$ cat config.mk
export PLATFORM = asap7
export DESIGN_NAME = instr_fetch_unit
export DESIGN_NICKNAME = d
export VERILOG_FILES = /design/src/rtl/instr_fetch_unit.sv
export SDC_FILE = /design/constraint.sdc
export NUM_CORES = 1
export LEC_CHECK = 0
export BUFFER_PORTS_ARGS = -buffer_cell BUFx2_ASAP7_75t_R
export CAP_MARGIN = 40
export CELL_PAD_IN_SITES_DETAIL_PLACEMENT = 0
export CELL_PAD_IN_SITES_GLOBAL_PLACEMENT = 1
export CORE_ASPECT_RATIO = 1.75
export CORE_MARGIN = 0.75
export CORE_UTILIZATION = 40
export CORNER = TC
export CTS_CLUSTER_SIZE = 16
export DETAILED_ROUTE_END_ITERATION = 16
export PLACE_DENSITY_LB_ADDON = 0.3
export SYNTH_ARGS = -nofsm -noshare
export SYNTH_HDL_FRONTEND = slang
export SYNTH_SLANG_ARGS = --single-unit
$ cat constraint.sdc
# times in ps, capacitances in fF
create_clock -name CLK -period 220 [get_ports CLK]
set_input_delay 22 -clock CLK [delete_from_list [all_inputs] [get_ports CLK]]
set_output_delay 22 -clock CLK [all_outputs]
set_load 0.5 [all_outputs]
$ cat src/rtl/instr_fetch_unit.sv
// Instruction fetch unit: sequential BRAM fetch into a 2-entry {pc, instr} buffer with redirect flush.
// Define INSTR_FETCH_PERF_EN to add the perf_fetched / perf_stall counter outputs.
module instr_fetch_unit #(
    parameter int                    ADDR_WIDTH = 10,
    parameter int                    DATA_WIDTH = 32,
    parameter logic [ADDR_WIDTH+1:0] RESET_PC   = '0
) (
    input  logic                  CLK,
    input  logic                  RST,
    output logic [ADDR_WIDTH-1:0] bram_rd_addr,
    output logic                  bram_re,
    input  logic [DATA_WIDTH-1:0] bram_do,
    input  logic                  bram_do_valid,
    output logic                  out_valid,
    input  logic                  out_ready,
    output logic [DATA_WIDTH-1:0] out_instr,
    output logic [ADDR_WIDTH+1:0] out_pc,
    input  logic                  redirect_valid,
    input  logic [ADDR_WIDTH+1:0] redirect_pc
`ifdef INSTR_FETCH_PERF_EN
    ,
    output logic [31:0]           perf_fetched,
    output logic [31:0]           perf_stall
`endif
);
    localparam int              PW               = ADDR_WIDTH + 2;
    localparam logic [PW-1:0]   PC_ALIGN_MASK    = ~PW'(3);
    localparam logic [PW-1:0]   RESET_PC_ALIGNED = RESET_PC & PC_ALIGN_MASK;

    typedef enum logic [1:0] {BOOT, RUN, FLUSH} state_t;

    state_t                  state_reg, state_next;
    logic [PW-1:0]           fetch_pc_reg, fetch_pc_next;
    logic                    inflight_reg;
    logic [PW-1:0]           inflight_pc_reg;
    logic [PW-1:0]           fifo_pc_reg    [2];
    logic [DATA_WIDTH-1:0]   fifo_instr_reg [2];
    logic                    rd_ptr_reg, wr_ptr_reg;
    logic [1:0]              count_reg;
    logic                    push, pop, flush;
    logic [2:0]              occupancy;

    assign out_valid    = (count_reg != 2'd0);
    assign pop          = out_valid && out_ready;
    assign out_instr    = out_valid ? fifo_instr_reg[rd_ptr_reg] : '0;
    assign out_pc       = out_valid ? fifo_pc_reg[rd_ptr_reg] : '0;
    assign bram_rd_addr = fetch_pc_reg[PW-1:2];

    // A slot freed by this cycle's pop is already available to a new request,
    // which is what keeps the stream at one instruction per cycle.
    assign occupancy = {1'b0, count_reg} - {2'b00, pop} + {2'b00, inflight_reg};

    always_ff @(posedge CLK or posedge RST) begin
        if (RST) state_reg <= BOOT;
        else     state_reg <= state_next;
    end

    always_comb begin
        state_next    = state_reg;
        fetch_pc_next = fetch_pc_reg;
        bram_re       = 1'b0;
        push          = 1'b0;
        flush         = 1'b0;
        if (redirect_valid) begin
            // Redirect beats any push; the response arriving now is simply dropped.
            flush         = 1'b1;
            fetch_pc_next = redirect_pc & PC_ALIGN_MASK;
            state_next    = inflight_reg ? FLUSH : RUN;
        end else begin
            case (state_reg)
                BOOT:  state_next = RUN;
                RUN: begin
                    push = inflight_reg && bram_do_valid;
                    if (occupancy < 3'd2) begin
                        bram_re       = 1'b1;
                        fetch_pc_next = fetch_pc_reg + PW'(4);
                    end
                end
                FLUSH:   state_next = RUN;
                default: state_next = BOOT;
            endcase
        end
    end

    always_ff @(posedge CLK or posedge RST) begin
        if (RST) begin
            fetch_pc_reg    <= RESET_PC_ALIGNED;
            inflight_reg    <= 1'b0;
            inflight_pc_reg <= '0;
            rd_ptr_reg      <= 1'b0;
            wr_ptr_reg      <= 1'b0;
            count_reg       <= 2'd0;
        end else begin
            fetch_pc_reg <= fetch_pc_next;
            inflight_reg <= bram_re;
            if (bram_re) inflight_pc_reg <= fetch_pc_reg;
            if (flush) begin
                rd_ptr_reg <= 1'b0;
                wr_ptr_reg <= 1'b0;
                count_reg  <= 2'd0;
            end else begin
                if (push) wr_ptr_reg <= ~wr_ptr_reg;
                if (pop)  rd_ptr_reg <= ~rd_ptr_reg;
                count_reg <= count_reg + {1'b0, push} - {1'b0, pop};
            end
        end
    end

    // Buffer storage needs no reset: outputs are masked while the buffer is empty.
    for (genvar gi = 0; gi < 2; gi++) begin : g_fifo
        always_ff @(posedge CLK) begin
            if (push && (wr_ptr_reg == 1'(gi))) begin
                fifo_pc_reg[gi]    <= inflight_pc_reg;
                fifo_instr_reg[gi] <= bram_do;
            end
        end
    end

`ifdef INSTR_FETCH_PERF_EN
    logic [31:0] perf_fetched_reg, perf_stall_reg;

    always_ff @(posedge CLK or posedge RST) begin
        if (RST) begin
            perf_fetched_reg <= '0;
            perf_stall_reg   <= '0;
        end else begin
            perf_fetched_reg <= perf_fetched_reg + 32'(pop);
            perf_stall_reg   <= perf_stall_reg + 32'(out_valid && !out_ready);
        end
    end

    assign perf_fetched = perf_fetched_reg;
    assign perf_stall   = perf_stall_reg;
`endif
endmodule

==> flow_metrics.py, run 1 <==
metrics = {
    "synthesis": {
        "synthXorXnorAreaFrac": 0.00209,
        "yosysUniqueCellTypes": 35,
        "synth-simple-area-share": 0.221,
        "yosysSeqAreaShare": 0.452,
        "synth_fa_ha_area_frac": 0,
        "syn_avg_cell_area_um2": 0.135,
        "synth_comb_area_leader": "compound AO/OA/AOI/OAI gates",
        "ys_ff_latch": 111,
        "netlist_area_um2": 76.9,
        "synth_cells": 570,
        "synthArstFlopShare": 0.243,
        "synth_top_flop_cell": "DFFHQNx1",
        "synth_compound_area_frac": 0.241,
        "yosys_warnings": 1,
    },
    "detailed_routing": {
        "drcViolationCount": 0,
        "wl_m2_um": 582,
        "top_layer": "M5",
        "finalWirelength_mm": 1.77,
        "num_vias": 6124,
        "drtIter0Drc": 135,
        "wl_per_cell_um": 1.79,
        "ant_nets": 0,
        "m3_length_mm": 1.03,
        "vias_per_cell": 6.20,
        "wl_m4_um": 101,
        "drt_pass1_iterations": 2,
    },
    "worst_setup_path": {
        "cp-start-kind": "flip-flop",
        "path_buf_inv": 3,
        "r2r_cells": 6,
        "end_kind": "primary output",
        "slowest_stage": "DFFASRHQNx1",
        "crit_type": "flip-flop to primary output",
        "worstPathRequired_ps": 198,
        "crit_fanout": 41,
        "crit_chain": "BUFx6f -> BUFx16f -> NAND2x1 -> OA211x2 -> BUFx3",
        "crit_path_max_incr_delay_ps": 65,
        "crit_family": "buffers and inverters",
        "crit_cells": 5,
        "arrival_ps": 269,
    },
    "timing": {
        "rsz0062_at_grt": "true",
        "setup_slack_ps": -71.2,
        "worst_pin_slew_ps": 88.3,
        "slew_viol_final": 0,
        "fin_skew_ps": 5.86,
        "hold_viol_final": 0,
        "finalSetupViolations": 140,
        "slew_headroom": 0.724,
        "fmax_mhz": 3430,
        "fin_crit_ps": 291,
        "finalCritPeriodShare": 1.32,
        "fin_hold_ws_ps": 4.07,
    },
    "clock_tree": {
        "numCtsBuffers": 9,
        "h-tree-depth": 3,
        "cts.sinks": 111,
        "clockRootBuffer": "BUFx4",
        "clk_pin_slew_ps": 32,
        "cts_tree": "built",
        "cts_buffer_depth": 2,
        "clk_latency_ps": 69,
    },
    "die": {
        "core_um2": 189,
        "initial_core_util": 0.408,
        "rows": 67,
        "die_w_um": 12.0,
        "fp.dieH_um": 19.8,
        "io_pins": 105,
        "dieArea_um2": 238,
    },
    "cells_and_area": {
        "final_cells": 988,
        "ff_latch_area_um2": 34.7,
        "syn_to_final_growth_pct": 44.8,
        "multi_input_area_um2": 40.8,
        "finalNetCount": 898,
        "design_area_um2": 111,
        "fill_cells": 1001,
        "diodes": 0,
        "drive_gt1_frac": 0.555,
        "largest_reg_flops": 64,
    },
    "pwr": {
        "ir_worst_vdd_v": 0.00821,
        "p_leak_nw": 114,
        "p_total_mw": 1.87,
        "cellPowerDensity_nw_per_um2": 16800,
    },
    "place": {
        "portBuffers": 100,
        "dp_hpwl_mm": 1.15,
        "dp.cells": 846,
        "postPlaceCellArea_um2": 93.4,
        "place_congestion": 0.523,
    },
    "flow_run": {
        "max_cap_viol_count": 0,
    },
    "global_routing": {
        "grt_pass1_wl_mm": 2.87,
        "grt_max_degree": 42,
        "overflow": 0,
        "grt_pass1_vias": 6188,
        "groute.usage.overall": 0.0929,
    },
    "hold_path": {
        "holdPathStages": 4,
        "min_path_type": "input pin to flip-flop",
    },
    "status": {
        "violations": "setup timing",
        "outcome": "complete, but fails checks",
    },
}
==> layout make-up <==
class,instances,share of cell area
Clock buffer,12,0.0137
Clock inverter,4,0.00301
Inverter,60,0.0254
Multi-Input combinational cell,355,0.366
Sequential cell,111,0.312
Tap cell,134,0.0351
Tie cell,29,0.0114
Timing Repair Buffer,283,0.234
==> path summary, 6_finish.rpt <==
check                                        from               endpoint  slack (ps)
worst max-delay path                   rd_ptr_reg           out_instr[8]         -71
worst min-delay path                   bram_do[5]   fifo_instr_reg[1][5]           4
worst max register to register       state_reg[0]  fifo_instr_reg[1][21]         -45
worst min register to register  fifo_pc_reg[0][4]      fifo_pc_reg[0][4]          53
max in group asynchronous                     RST     inflight_pc_reg[7]         176
min in group asynchronous                     RST           count_reg[1]          13
==> worst register-to-register path: cells and delay by family, from the launching register on <==
| family | cells | stage delay (ps) |
|---|---|---|
| flops | 1 | 67 |
| simple gates | 3 | 112 |
| buf+inv | 2 | 61 |
| compound gates | 1 | 21 |
==> placed cells by master (no fill, tap or decap), types with 6 or more instances in the layout <==
| cell | netlist | final |
|---|---|---|
| NAND2x1 | 49 | 47 |
| INVx2 | 0 | 6 |
| OAI21x1 | 7 | 7 |
| OR4x1 | 6 | 6 |
| BUFx12f | 0 | 8 |
| BUFx2 | 24 | 141 |
| BUFx3 | 13 | 104 |
| TIEHIx1 | 1 | 27 |
| AND4x1 | 12 | 12 |
| INVx1 | 60 | 50 |
| BUFx4 | 0 | 11 |
| DFFASRHQNx1 | 27 | 27 |
| DFFHQNx1 | 84 | 84 |
| AND2x4 | 0 | 47 |
| OA211x2 | 42 | 42 |
| AOI21x1 | 32 | 32 |
| NOR2x2 | 1 | 33 |
| AO21x1 | 68 | 67 |
| AND2x2 | 63 | 16 |
| BUFx6f | 6 | 25 |
| INVx3 | 0 | 7 |
| AO31x2 | 7 | 7 |
==> routing by layer <==
layer  up-vias  track usage
M7           -            0
M6           0            0
M5           0       0.0291
M4          59       0.0182
M3         264        0.226
M2        3367        0.170
M1        2434            -
==> repair_timing <==
action | in CTS | in global routing
setup buffers | 18 | 10
gates cloned | 13 | 1
resized for setup | 155 | 18
endpoints found under the setup margin | 154 | 161
pin swaps | 19 | 20
hold buffers | 89 | 0
hold endpoints to repair | 104 | 0
==> cells in the mapped netlist (12+ instances only) <==
| cell type | n | share of area |
|---|---|---|
| DFFHQNx1 | 84 | 0.32 |
| AO21x1 | 68 | 0.077 |
| AND2x2 | 63 | 0.072 |
| INVx1 | 60 | 0.034 |
| NAND2x1 | 49 | 0.056 |
| OA211x2 | 42 | 0.064 |
| NOR2x1 | 33 | 0.038 |
| AOI21x1 | 32 | 0.049 |
| DFFASRHQNx1 | 27 | 0.13 |
| BUFx2 | 24 | 0.023 |
| BUFx3 | 13 | 0.015 |
| AND4x1 | 12 | 0.016 |
==> per-stage QoR <==
step | setup slack (ps) | utilization | TNS, ps
floorplan | -28.2 | - | -1706
global placement | -15.5 | 0.495 | -1082
detailed placement | -17.1 | 0.495 | -1185
CTS | -67.1 | 0.586 | -5640
global route | -75.9 | 0.591 | -6803
finish | -71.2 | 0.591 | -5886
==> power by group <==
part	switching (mW)	total, mW	internal, mW
clock network	0.198	0.339	0.141
logic	0.209	0.565	0.356
registers	0.139	0.963	0.824
==> logic make-up (layout without fill, tap and decap cells) <==
kind of cell / count (synthesis) / after routing
AOI/OAI and AO/OA: 166 / 167
xor gates and xnor gates: 1 / 1
DFF: 111 / 111
buffers and inverters: 103 / 359
other: 2 / 29
and+or+nand+nor: 187 / 187
Power figures use the tool's default switching activity.
==> run 2: changes to the inputs <==
CAP_MARGIN = unset   (was 40)
PLACE_DENSITY_LB_ADDON = 0.1   (was 0.3)
RECOVER_POWER = 25   (was unset)
==> run 2 against run 1 <==
  * The run still ends with setup timing unresolved
  * Cell count rose by 2.4%
  * Total power fell by 0.54%
  * Die area did not move
  * Global-route usage fell by 0.10 points
  * Critical path depth rose by 1
  * Utilization rose by 2.1 points
  * Register-to-register slack got worse by 8 ps
  * Combinational power barely moved
  * Worst hold slack improved by 0.16 ps
==> flow_metrics.py, run 2 (synthesized netlist as in run 1, its figures left out) <==
metrics = {
    "cells_and_area": {
        "largest_reg_flops": 64,
        "design_area_um2": 115,
        "multi_input_area_um2": 40.5,
        "diodes": 0,
        "final_cells": 1012,
        "final_common_cell": "BUFx2",
        "final_util": 0.611,
        "ff_latch_area_um2": 34.7,
        "fill_cells": 1028,
        "drive_gt1_frac": 0.556,
        "finalNetCount": 922,
        "syn_to_final_growth_pct": 49.9,
        "final_cell_mix": "BUFx2, BUFx3, DFFHQNx1",
    },
    "timing": {
        "fmax_mhz": 3460,
        "finalSetupViolations": 146,
        "finalCritPeriodShare": 1.31,
        "hold_viol_final": 0,
        "setup_slack_ps": -68.9,
        "slew_headroom": 0.610,
        "fin_skew_ps": 5.09,
        "rsz0062_at_grt": "true",
        "slew_viol_final": 0,
        "worst_pin_slew_ps": 125,
        "fin_crit_ps": 289,
        "setup_tns_ps": -6384,
        "fin_hold_ws_ps": 4.23,
    },
    "clock_tree": {
        "h-tree-depth": 3,
        "numCtsBuffers": 9,
        "clockRootBuffer": "BUFx4",
        "cts_tree": "built",
        "clk_latency_ps": 68,
        "cts_buffer_depth": 2,
        "clk_pin_slew_ps": 33,
        "cts.sinks": 111,
    },
    "worst_setup_path": {
        "arrival_ps": 267,
        "cp-start-kind": "flip-flop",
        "crit_path_max_incr_delay_ps": 72,
        "slowest_stage": "DFFASRHQNx1",
        "crit_fanout": 5,
        "r2r-start": "state_reg[0]",
        "crit_type": "flip-flop to primary output",
        "worstPathRequired_ps": 198,
        "critPathMostFrequentCell": "BUFx3",
        "crit_family": "buffers and inverters",
        "crit_chain": "BUFx3 -> NAND2x1 -> OR3x1 -> BUFx3 -> INVx3 -> BUFx3",
        "crit_start": "state_reg[1]",
        "path_buf_inv": 4,
        "end_kind": "primary output",
    },
    "pwr": {
        "p_int_mw": 1.32,
        "power_frac_seq": 0.514,
        "cellPowerDensity_nw_per_um2": 16100,
        "p_total_mw": 1.86,
        "sw_frac_of_total": 0.290,
        "ir_worst_vdd_v": 0.00720,
        "p_sw_mw": 0.539,
        "p_leak_nw": 126,
        "clockPowerShare": 0.182,
        "combPwrFrac": 0.304,
    },
    "place": {
        "dp_slack_ps": -18.0,
        "portBuffers": 100,
        "place_congestion": 0.538,
        "postPlaceCellArea_um2": 93.6,
        "dp.cells": 847,
        "dp_hpwl_mm": 1.14,
    },
    "die": {
        "die_w_um": 12.0,
        "core_um2": 189,
        "rows": 67,
        "dieArea_um2": 238,
        "fp.dieH_um": 19.8,
        "initial_core_util": 0.408,
        "io_pins": 105,
    },
    "global_routing": {
        "groute.usage.overall": 0.0919,
        "grt_pass1_wl_mm": 2.82,
        "grt_max_degree": 47,
        "overflow": 0,
        "grt_pass1_vias": 6057,
    },
    "flow_run": {
        "max_cap_viol_count": 0,
    },
    "detailed_routing": {
        "num_vias": 6200,
        "drt_pass1_iterations": 3,
        "drtIter0Drc": 114,
        "drcViolationCount": 0,
        "vias_per_cell": 6.13,
        "wl_per_cell_um": 1.90,
        "ant_nets": 0,
        "finalWirelength_mm": 1.92,
    },
    "status": {
        "outcome": "complete, but fails checks",
        "violations": "setup timing",
    },
    "hold_path": {
        "hp-start": "bram_do[0]",
        "min_path_type": "input pin to flip-flop",
    },
}
## run 2: cell count changes in the layout (fill, tap and decap cells not counted), moves of 3 or more
cell	previous run	this run
BUFx12f	8	18
INVx3	7	3
AND2x4	47	53
NOR2x1	1	13
BUFx10	1	4
BUFx2	141	146
BUFx6f	25	35
NOR2x2	33	22
AND2x2	16	10
## run 2: final timing paths
check	endpoint	slack, ps	cells past startpoint
setup / recovery	bram_re	-69	6
hold / removal	fifo_instr_reg[1][0]	4	4
setup reg to reg	fifo_instr_reg[0][13]	-53	9
hold reg to reg	fifo_pc_reg[0][5]	54	1
max in group asynchronous	inflight_pc_reg[10]	160	5
min in group asynchronous	count_reg[1]	24	5
## run 2: timing repair
action / in CTS / in global routing
hold buffers: 88 / 1
pin swaps: 12 / 27
cloned: 15 / 11
endpoints found under the hold margin: 103 / 1
endpoints found under the setup margin: 152 / 160
resized for setup: 95 / 104
setup buffers: 15 / 23
## run 2: layer usage
layer / up-vias / global-route usage / routed length, µm
M1: 2480 / - / -
M2: 3410 / 0.178 / 670
M3: 253 / 0.219 / 1100
M4: 57 / 0.0177 / 94
M5: 0 / 0.0255 / 52
M6: 0 / 0 / 0
M7: - / 0 / 0
## run 2: power by group through the flow
| stage | combinational [mW] | clock [mW] | sequential (mW) |
|---|---|---|---|
| final | 0.565 | 0.338 | 0.954 |
| after detailed placement | 0.458 | 0 | 0.977 |
| after floorplan | 0.374 | 0 | 0.972 |
| after global routing | 0.594 | 0.357 | 0.964 |
| after global placement | 0.450 | 0 | 0.974 |
| after CTS | 0.509 | 0.341 | 0.952 |
## run 2: layout make-up
| class | instances | area share |
|---|---|---|
| Timing Repair Buffer | 307 | 0.262 |
| Multi-Input combinational cell | 355 | 0.351 |
| Sequential cell | 111 | 0.301 |
| Tap cell | 134 | 0.0339 |
| Clock inverter | 3 | 0.00240 |
| Tie cell | 29 | 0.0110 |
| Clock buffer | 13 | 0.0137 |
| Inverter | 60 | 0.0247 |
## run 2: worst min-delay path, cell delays in order
cell,delay [ps]
BUFx2,15
BUFx2,17
BUFx2,18
AO21x1,19
